===== src/rtl/glove_norm_pkg.sv =====
// Shared calibration tables and fixed-point format for the glove normalizer/denormalizer pair.
// Both blocks import these tables so the forward and inverse transforms stay consistent.
package glove_norm_pkg;

  localparam int N_CH = 8;
  localparam int FRAC = 8;

  localparam logic signed [15:0] MEAN [0:N_CH-1] = '{
    16'sh0305, -16'sh0058, 16'sh0101, 16'sh013e,
    16'sh0144, 16'sh014e, 16'sh0154, 16'sh0133
  };

  localparam logic signed [15:0] STD [0:N_CH-1] = '{
    16'sh01f1, 16'sh00fd, 16'sh0110, 16'sh0013,
    16'sh002d, 16'sh002b, 16'sh0024, 16'sh0029
  };

  typedef enum logic [1:0] {
    S_IDLE = 2'd0,
    S_CALC = 2'd1,
    S_DONE = 2'd2
  } state_e;

endpackage


===== src/rtl/denorm_lane.sv =====
// Combinational single-channel inverse transform: round(norm * std / 2^FRAC) + mean,
// with rounding half toward +inf and saturation to the signed 16-bit range.
module denorm_lane #(
  parameter int FRAC = glove_norm_pkg::FRAC
) (
  input  logic signed [15:0] norm,
  input  logic signed [15:0] std,
  input  logic signed [15:0] mean,
  output logic signed [15:0] result
);

  localparam logic signed [32:0] RND_HALF = 33'sd1 <<< (FRAC - 1);

  logic signed [31:0]       prod_s;
  logic signed [32:0]       rnd_s;
  logic signed [32-FRAC:0]  shf_s;
  logic signed [25:0]       sum_s;

  assign prod_s = 32'(norm) * 32'(std);
  assign rnd_s  = 33'(prod_s) + RND_HALF;
  // Dropping the low FRAC bits of a signed value is an arithmetic shift (floor).
  assign shf_s  = rnd_s[32:FRAC];
  assign sum_s  = 26'(shf_s) + 26'(mean);

  // Saturate the widened sum back into 16 bits.
  always_comb begin
    result = sum_s[15:0];
    if (sum_s > 26'sd32767) begin
      result = 16'sh7fff;
    end else if (sum_s < -26'sd32768) begin
      result = 16'sh8000;
    end else begin
      result = sum_s[15:0];
    end
  end

endmodule


===== src/rtl/denormalizer.sv =====
// Serial denormalizer: one shared lane walks the eight channels, results are staged in a
// shadow buffer and published to o_data all at once with a one-cycle o_finished pulse.
module denormalizer #(
  parameter int N_CH = 8,
  parameter int FRAC = 8
) (
  input  logic               i_clk,
  input  logic               i_rst_n,
  input  logic               i_start,
  input  logic signed [15:0] i_norm [0:N_CH-1],
  output logic signed [15:0] o_data [0:N_CH-1],
  output logic               o_busy,
  output logic               o_finished
);

  localparam int               IDX_W    = $clog2(N_CH);
  localparam logic [IDX_W-1:0] IDX_LAST = IDX_W'(N_CH - 1);

  glove_norm_pkg::state_e state_r;
  glove_norm_pkg::state_e state_nx_s;

  logic [IDX_W-1:0]   idx_r;
  logic signed [15:0] norm_buf_r [0:N_CH-1];
  logic signed [15:0] shadow_r   [0:N_CH-1];
  logic signed [15:0] lane_res_s;
  logic               start_s;
  logic               last_s;

  denorm_lane #(
    .FRAC (FRAC)
  ) u_lane (
    .norm   (norm_buf_r[idx_r]),
    .std    (glove_norm_pkg::STD[idx_r]),
    .mean   (glove_norm_pkg::MEAN[idx_r]),
    .result (lane_res_s)
  );

  // Next-state logic; start_s/last_s mark the latch and publish edges.
  always_comb begin
    state_nx_s = state_r;
    start_s    = 1'b0;
    last_s     = 1'b0;
    case (state_r)
      glove_norm_pkg::S_IDLE: begin
        if (i_start) begin
          state_nx_s = glove_norm_pkg::S_CALC;
          start_s    = 1'b1;
        end else begin
          state_nx_s = glove_norm_pkg::S_IDLE;
        end
      end
      glove_norm_pkg::S_CALC: begin
        if (idx_r == IDX_LAST) begin
          state_nx_s = glove_norm_pkg::S_DONE;
          last_s     = 1'b1;
        end else begin
          state_nx_s = glove_norm_pkg::S_CALC;
        end
      end
      glove_norm_pkg::S_DONE: state_nx_s = glove_norm_pkg::S_IDLE;
      default:                state_nx_s = glove_norm_pkg::S_IDLE;
    endcase
  end

  // State register.
  always_ff @(posedge i_clk or posedge i_rst_n) begin
    if (i_rst_n) begin
      state_r <= glove_norm_pkg::S_IDLE;
    end else begin
      state_r <= state_nx_s;
    end
  end

  // Input latch, channel walk, shadow staging and atomic output publish.
  always_ff @(posedge i_clk or posedge i_rst_n) begin
    if (i_rst_n) begin
      idx_r      <= '0;
      o_busy     <= 1'b0;
      o_finished <= 1'b0;
      for (int i = 0; i < N_CH; i++) begin
        norm_buf_r[i] <= 16'sd0;
        shadow_r[i]   <= 16'sd0;
        o_data[i]     <= 16'sd0;
      end
    end else begin
      o_busy     <= (state_nx_s != glove_norm_pkg::S_IDLE);
      o_finished <= last_s;
      if (start_s) begin
        norm_buf_r <= i_norm;
        idx_r      <= '0;
      end else if (last_s) begin
        idx_r <= '0;
        for (int i = 0; i < N_CH - 1; i++) begin
          o_data[i] <= shadow_r[i];
        end
        o_data[N_CH-1] <= lane_res_s;
      end else if (state_r == glove_norm_pkg::S_CALC) begin
        shadow_r[idx_r] <= lane_res_s;
        idx_r           <= idx_r + 1'b1;
      end
    end
  end

endmodule


===== config.mk =====
export PLATFORM = ihp-sg13g2
export DESIGN_NAME = denormalizer
export DESIGN_NICKNAME = d
export VERILOG_FILES = /design/src/rtl/glove_norm_pkg.sv /design/src/rtl/denorm_lane.sv /design/src/rtl/denormalizer.sv
export SDC_FILE = /design/constraint.sdc
export NUM_CORES = 1
export LEC_CHECK = 0
export ABC_CLOCK_PERIOD_IN_PS = 22900
export BUFFER_PORTS_ARGS = -buffer_cell sg13g2_buf_2
export CORE_AREA = 22 22 300 303
export DETAILED_ROUTE_END_ITERATION = 10
export DIE_AREA = 0 0 322 325
export GPL_TIMING_DRIVEN = 0
export PLACE_DENSITY_LB_ADDON = 0.15
export SYNTH_ARGS = -nofsm -noshare
export SYNTH_HDL_FRONTEND = slang
export SYNTH_SLANG_ARGS = --single-unit

===== constraint.sdc =====
create_clock -name i_clk -period 22.9 [get_ports i_clk]
set_input_delay 4.58 -clock i_clk [delete_from_list [all_inputs] [get_ports i_clk]]
set_output_delay 4.58 -clock i_clk [all_outputs]
set_load 0.01 [all_outputs]

==> metrics.txt, run 1 <==
status=finished clean; Seq/Total Area, Yosys=39.87%; core box area=between 70000 and 80000 µm²; WP data required=23.02 ns; Yosys cell types=40; mapped cell area=about 46000 µm²; Hold Path Class=reg -> reg; simple-gate share of the synthesized area=between 10% and 20%; hold path cells=2; Period minus WS final=8.291 ns; TAP cells=0; commonest non-fill, non-tap cell in the layout=dfrbpq_1; most frequent cells in the layout=dfrbpq_1 (374), buf_1 (349), buf_2 (347); die span in x=322 µm; post-route ant nets=0; number of global-route vias before repair=~23000; Compound-Gate Fraction of Synth Area=14.97%; Worst Hold Launch=o_data[73]; routed via count=23681; Clock Latency Late Sink=0.29 ns; flop and latch count out of synthesis=around 370; Port Buffers=260; DRC violations left=0; Num CTS Buffers=56; Hold EP=o_data[73]; Worst Path Buf+Inv=30; Area Growth Syn to Fin=13.84%; Worst Reg-to-Reg Cells=50; Synth Warn #=1; Crit. End Element=register; register area=approximately 18000 µm²; share of cells above drive strength 1=around 15%; Setup crit start kind=register; WHS=around 0.28 ns; average wire per standard cell=approximately 35 µm; die height=between 300 and 400 µm; initial antenna violation count=0; Avg Cell Area, Syn=between 15 and 20 µm²; Mapped Cells=~2900; Clk pin slew, worst setup/hold paths=0.03 ns; Die Area=~100000 µm²; r2r endpoint=shadow_r[78]; gpl congestion=0.5771; via/cell ratio=about 7.0; final setup fails=0; Multi-input gate area=23420 µm²; setup bufs post-CTS=0; CP dominant cell by count=buf_1; setup ws final=about 15 ns; H-tree Lvls=3; max-fanout violation count=0; 1st-pass router iterations=5; count of maximum capacitance violations=0; filler cell count=about 3700; Worst R2R Start=idx_r[1]; setup_tns=0 ns; TritonCTS clock tree=done; Layout Nets=around 3500; pre-CTS WS=14.86 ns; delay of the slowest critical-path stage=about 0.30 ns; # clock sinks=around 370; syn_nets=3020; largest fanout on the critical path=8; Pins Over Slew Limit=0; cell row count=74; # diodes=0; IO Count=roughly 260; gr ovfl total=0; delay-heaviest family, CP=buffers and inverters; Clock Tree Buf Depth=3; initial core utilization=approximately 59%; RSZ-0062 raised after global routing=no; DRC marker count from the first detailed-route iteration=between 2000 and 2500; Rel. slew slack=81.69%; Fin Clk Skew=0.01540 ns; combinational family with the most area after synthesis=simple AND/OR/NAND/NOR gates; type of the worst setup path=reg -> reg; maximum clock rate=~120 MHz; post-synthesis xor/xnor area fraction=about 6.9%; post-synthesis mux area share=between 10% and 20%; Post-CTS Resized=0; Routed Wire Length=~120 mm; # hold bufs at CTS=0; critical path's slowest cell=buf_1; critical path arrival=8.41 ns; R2R Setup Slk=between 10 and 15 ns; largest net degree at the start of global routing=9; Fin. Hold Viols=0; HPWL after DPL=just under 100 mm; fin crit share=36.21%; first-pass GRT wire length=approximately 170 mm; Root Buffer Master=buf_16; worst slew pin tran=around 0.46 ns; post-route cell area=roughly 52000 µm²; placed cell area=just under 50000 µm²; GRT Overall Usage=between 10% and 20%
[cells in the mapped netlist (all sizes together)]
master  number  area share [%]
and3        30            0.83
nand2      315             5.1
a21o        67             1.9
nor3        52             1.1
or2         25            0.49
a22oi      121             2.9
nor2b       41            0.83
mux4         5            0.41
buf        324             7.9
and2        73             1.4
o21ai      262             5.2
nor2       153             2.5
dfrbpq     374              40
a21oi      167             3.4
nand4       25            0.59
xnor2      162             5.1
or4          4            0.13
nor4        19            0.57
mux2       288              11
inv        104             1.2
nand2b      42            0.84
or3         21            0.58
xor2        56             1.8
nand3b      16            0.44
and4        16            0.51
nand3       72             1.4
a221oi      55             1.7
[metrics by stage]
step	utilization, %	std cells
final	67.31	3402
after global routing	67.31	3402
after CTS	67.31	3402
after detailed placement	63.97	3343
after global placement	62.16	3149
after floorplan	-	2889
[registers in the layout, summed over array words and instances, names as in the netlist]
signal / cells
state_r: 1
o_data: 128
o_finished: 1
norm_buf_r: 128
o_busy: 1
idx_r: 3
shadow_r: 112
[worst reg2reg max path, delay by kind of cell, from the launching register on]
family	cells	stage delay, ns
simple gates	8	0.90
flops	1	0.20
xor+xnor	4	0.66
compound gates	8	1.00
buf+inv	30	5.32
[cell families after synthesis]
family	after synthesis
simple gates	904
buf+inv	428
flops	374
compound gates	672
mux	293
xor+xnor	218
[per-layer routing]
layer	track usage, %	up-vias	wire [µm]
Metal5	0.1048	-	572
Metal4	3.040	58	13180
Metal3	21.96	1328	50810
Metal2	34.05	11041	54780
Metal1	-	11254	-
[layout make-up]
class | instances | area share (%)
buffer | 324 | 6.973
clock buffer | 57 | 4.941
clock inverter | 2 | 0.02081
inverter | 104 | 1.092
multi-input combinational | 2087 | 44.76
sequential | 374 | 35.02
timing repair buffer | 454 | 7.199
[worst max-delay path by stage]
stage                         from           end  slack (ns)  cells past startpoint
final                     idx_r[1]  shadow_r[78]       14.61                     50
after detailed placement  idx_r[1]  shadow_r[78]       14.86                     50
after global routing      idx_r[1]  shadow_r[78]       14.25                     50
after global placement     i_rst_n    o_data[43]        9.83                      2
after floorplan            i_rst_n      idx_r[0]       11.82                      1
after CTS                 idx_r[1]  shadow_r[78]       14.80                     50
Power of run 1 is left out: the tool's default activity adds up to more than one toggle a clock period on the data nets, which glitch-free logic cannot reach.
==> run 2, diff against run 1 <==
ABC_CLOCK_PERIOD_IN_PS = 7950   (was 22900)
clock period = 7.95 ns   (was 22.9 ns; I/O delays follow)
==> run 2 against run 1 <==
Cell count about the same. Largest cell class unchanged. Clock-buffer cell count did not move. Sequential cell count stayed put. Clock skew fell by 0.0046 ns. Sequential share of layout area hardly changed. Register-to-register slack got worse by 14 ns. Fmax is 11% higher. Die area did not move. Wire length increased by 0.72%.
==> metrics.txt, run 2 (synthesis results as in run 1) <==
Clock Latency Late Sink=0.28 ns (about the same); Rel. slew slack=83.49% (+1.8 points); # hold bufs at CTS=0 (unchanged); Fin Clk Skew=0.01085 ns (-0.004557 ns); Post-CTS Resized=1 (+1); RSZ-0062 raised after global routing=no; Period minus WS final=7.462 ns (-0.8292 ns); initial antenna violation count=0 (unchanged); share of cells above drive strength 1=15.85% (+0.36 points); final setup fails=0 (unchanged); # clock sinks=374 (unchanged); placed cell area=49730 µm² (about the same); TAP cells=0 (unchanged); type of the worst setup path=reg -> reg; Clock Tree Buf Depth=3 (unchanged); post-route cell area=52340 µm² (about the same); Layout Nets=3532 (unchanged); Die Area=104700 µm² (unchanged); Routed Wire Length=120.2 mm (+0.72%); largest fanout on the critical path=8 (unchanged); Fin. Hold Viols=0 (unchanged); WP data required=8.09 ns (-14.93 ns); commonest non-fill, non-tap cell in the layout=dfrbpq_1; number of global-route vias before repair=23168 (-0.17%); setup bufs post-CTS=0 (unchanged); critical path's slowest cell=a221oi_1; Area Growth Syn to Fin=13.88% (about the same); Top Registers=norm_buf_r (128), o_data (128), shadow_r (112); Port Buffers=260 (unchanged); routed length on Metal2=55.15 mm (+0.68%); initial core utilization=59.12% (unchanged); worst slew pin tran=0.4139 ns (-0.04530 ns); Metal3 wire length=51.17 mm (+0.72%); gr ovfl total=0 (unchanged); Crit. End Element=register; gpl congestion=0.5792 (+0.36%); H-tree Lvls=3 (unchanged); HPWL after DPL=97.63 mm (about the same); top sig layer=Metal5; post-route ant nets=0 (unchanged); CP dominant cell by count=buf_2; delay of the slowest critical-path stage=0.29 ns (about the same); max-fanout violation count=0 (unchanged); die height=325 µm (unchanged); largest net degree at the start of global routing=9 (unchanged); most frequent cells in the layout=dfrbpq_1 (374), buf_2 (357), buf_1 (339); DRC marker count from the first detailed-route iteration=1937 (-3.4%); CP Depth=46 (-8.0%); pre-CTS WS=-0.04984 ns (-14.91 ns); count of maximum capacitance violations=0 (unchanged); maximum clock rate=134.0 MHz (+11%); hold path cells=2 (unchanged); WHS=0.2777 ns (-0.003784 ns); delay-heaviest family, CP=buffers and inverters; Root Buffer Master=buf_16; Worst Reg-to-Reg Cells=46 (-8.0%); # diodes=0 (unchanged); TritonCTS clock tree=done; die span in x=322 µm (unchanged); routed via count=23816 (+0.57%); core box area=77740 µm² (unchanged); Num CTS Buffers=56 (unchanged); status=finished clean; critical path arrival=7.60 ns (-0.81 ns); Setup crit start kind=register; setup_tns=0 ns (unchanged); first-pass GRT wire length=175.4 mm (+0.67%); Worst Path Buf+Inv=25 (-17%); cell row count=74 (unchanged); via/cell ratio=7.003 (+0.60%); Clk pin slew, worst setup/hold paths=0.03 ns (about the same); Hold Path Class=reg -> reg; Metal4 Wirelength=13.13 mm (-0.31%); IO Count=261 (unchanged); GRT Overall Usage=14.54% (+0.11 points); DRC violations left=0 (unchanged); fin crit share=93.86% (+58 points); Pins Over Slew Limit=0 (unchanged); 1st-pass router iterations=5 (unchanged); setup ws final=0.4879 ns (-14.12 ns); average wire per standard cell=35.34 µm (+0.75%)
==> run 2: area by class of cell <==
cell class,count,area (µm²)
timing repair buffer,454,3785
clock inverter,1,7.258
sequential,374,18320
buffer,324,3649
fill,3715,25400
clock buffer,57,2586
inverter,104,573.4
multi-input combinational,2087,23420
==> run 2: metrics by stage <==
step                      utilization (%)  instances
after floorplan                         -       2889
after detailed placement            63.97       3343
after global placement              62.16       3149
after global routing                67.33       3401
after CTS                           67.31       3401
final                               67.33       3401
==> run 2: path summary, 6_finish.rpt <==
check	startpoint	to	slack, ns
worst max-delay path	idx_r[1]	shadow_r[40]	0.49
worst min-delay path	o_data[89]	o_data[89]	0.28
worst max register to register	idx_r[1]	shadow_r[40]	0.49
worst min register to register	o_data[89]	o_data[89]	0.28
max in group asynchronous	i_rst_n	o_data[29]	5.15
min in group asynchronous	i_rst_n	norm_buf_r[111]	2.03
==> run 2: worst reg2reg max path: cells and delay by family, from the launching register on <==
family	cells	stage delay [ns]
and+or+nand+nor	7	0.88
xor gates and xnor gates	5	0.88
AOI/OAI and AO/OA	9	1.37
buffers and inverters	25	3.98
DFF	1	0.19
==> run 2: metal layers <==
layer	vias to the layer above	track usage, %
Metal5	-	0.1015
Metal4	83	2.859
Metal3	1370	22.12
Metal1	11270	-
Metal2	11093	34.53
Power of run 2 is left out for the same reason.
==> run 3, diff against run 2 <==
CORE_AREA = 22 22 362 365   (was 22 22 300 303)
DIE_AREA = 0 0 384 387   (was 0 0 322 325)
==> run 3 against run 2 <==
Core utilization down 22 points. Cell count up 0.12%. Final area up 0.10%. Non-clock buffer count up 4. Via count down 1.6%. Critical endpoint is now o_data[12]. Highest routed layer unchanged.
==> metrics.txt, run 3 (synthesis results as in run 1) <==
Worst Reg-to-Reg Cells=50 (+8.7%); Clk pin slew, worst setup/hold paths=0.02 ns (about the same); largest net degree at the start of global routing=9 (unchanged); critical path arrival=7.68 ns (+0.08 ns); Hold Path Class=reg -> reg; fin cells=3405 (+0.12%); Fin. Hold Viols=0 (unchanged); TAP cells=0 (unchanged); first-pass GRT wire length=189.9 mm (+8.3%); initial core utilization=39.76% (-19 points); DRC marker count from the first detailed-route iteration=1797 (-7.2%); type of the worst setup path=reg -> reg; status=finished clean; WP data required=8.10 ns (about the same); CP Depth=50 (+8.7%); Period minus WS final=7.534 ns (+0.07185 ns); IO Count=261 (unchanged); post-route ant nets=0 (unchanged); # clock sinks=374 (unchanged); Clock Latency Late Sink=0.29 ns (about the same); H-tree Lvls=3 (unchanged); die span in x=384 µm (+19%); initial antenna violation count=0 (unchanged); setup ws final=0.4161 ns (-0.07184 ns); placed insts=3345 (+0.060%); register area=18320 µm² (unchanged); Pins Over Slew Limit=0 (unchanged); Metal3 wire length=57.29 mm (+12%); Setup crit start kind=register; largest fanout on the critical path=8 (unchanged); count of maximum capacitance violations=0 (unchanged); Worst Path Buf+Inv=30 (+20%); HPWL after DPL=109.7 mm (+12%); max-fanout violation count=0 (unchanged); Clock Tree Buf Depth=3 (unchanged); routed length on Metal2=63.68 mm (+15%); DRC violations left=0 (unchanged); top sig layer=Metal5; gr ovfl total=0 (unchanged); average wire per standard cell=38.96 µm (+10%); cell row count=90 (+22%); most frequent cells in the layout=dfrbpq_1 (374), buf_2 (359), buf_1 (340); Fin Clk Skew=0.01790 ns (+0.007054 ns); final core occ=45.32% (-22 points); Crit. End Element=register; GRT Overall Usage=11.39% (-3.1 points); Multi-input gate area=23420 µm² (about the same); delay of the slowest critical-path stage=0.26 ns (-0.03 ns); Die Area=148600 µm² (+42%); fin crit share=94.77% (+0.90 points); gpl congestion=0.5643 (-2.6%); delay-heaviest family, CP=buffers and inverters; core box area=115600 µm² (+49%); routed via count=23428 (-1.6%); number of global-route vias before repair=23574 (+1.8%); Top Registers=norm_buf_r (128), o_data (128), shadow_r (112); share of cells above drive strength 1=15.95% (+0.099 points); Layout Nets=3536 (+0.11%); Routed Wire Length=132.7 mm (+10%); placed cell area=49750 µm² (about the same); maximum clock rate=132.7 MHz (-0.95%); Root Buffer Master=buf_16; Num CTS Buffers=56 (unchanged); final setup fails=0 (unchanged); post-route cell area=52390 µm² (+0.10%); # diodes=0 (unchanged); Area Growth Syn to Fin=13.99%; TritonCTS clock tree=done; die height=387 µm (+19%); Port Buffers=260 (unchanged); worst slew pin tran=0.4798 ns (+0.06594 ns); Rel. slew slack=80.86% (-2.6 points); pre-CTS WS=-0.3282 ns (-0.2784 ns); critical path's slowest cell=or4_1; CP dominant cell by count=buf_2; filler cell count=6993 (+88%); Metal4 Wirelength=11.10 mm (-15%); commonest non-fill, non-tap cell in the layout=dfrbpq_1; hold path cells=2 (unchanged); via/cell ratio=6.880 (-1.7%); RSZ-0062 raised after global routing=no; 1st-pass router iterations=7 (+2)
## run 3: cell types whose count changed in the layout (fill, tap and decap cells not counted), sizes merged
| cell | change |
|---|---|
| buf | +4 |
## run 3: layout make-up
class                           instances  area share [%]
Clock inverter                          1         0.01385
Timing Repair Buffer                  458           7.317
Sequential cell                       374           34.97
Clock buffer                           57           4.935
Buffer                                324           6.964
Inverter                              104           1.094
Multi-Input combinational cell       2087           44.71
## run 3: final timing paths
path	to	startpoint	slack, ns
max in group asynchronous	norm_buf_r[80]	i_rst_n	5.22
setup / recovery	o_data[12]	idx_r[1]	0.42
min in group asynchronous	norm_buf_r[62]	i_rst_n	2.09
hold / removal	o_data[70]	o_data[70]	0.28
hold reg to reg	o_data[70]	o_data[70]	0.28
setup reg to reg	o_data[12]	idx_r[1]	0.42
## run 3: timing repair
item / 4_1_cts / 5_1_grt
setup buffers: 0 / 2
setup endpoints to repair: 109 / 117
pin swaps: 0 / 1
resized for setup: 6 / 6
hold buffers: 0 / 0
hold endpoints to repair: 0 / 0
## run 3: worst min-delay path: stages, from the launching register on
cell,delay (ns)
dfrbpq_1,0.17
nand2_1,0.04
o21ai_1,0.04
## run 3: metrics by stage
stage          hold WS (ns)  TNS [ns]
6_report             0.2798         0
5_1_grt              0.2981         0
4_1_cts              0.2804         0
3_5_place_dp         0.2768    -23.25
3_3_place_gp         0.2715         0
2_1_floorplan        0.2620         0
## run 3: routing by layer
| metal | track usage (%) | vias to the layer above |
|---|---|---|
| Metal1 | - | 11295 |
| Metal2 | 27.21 | 11040 |
| Metal3 | 17.66 | 1037 |
| Metal4 | 1.799 | 56 |
| Metal5 | 0.07519 | - |
Power of run 3 is left out for the same reason.
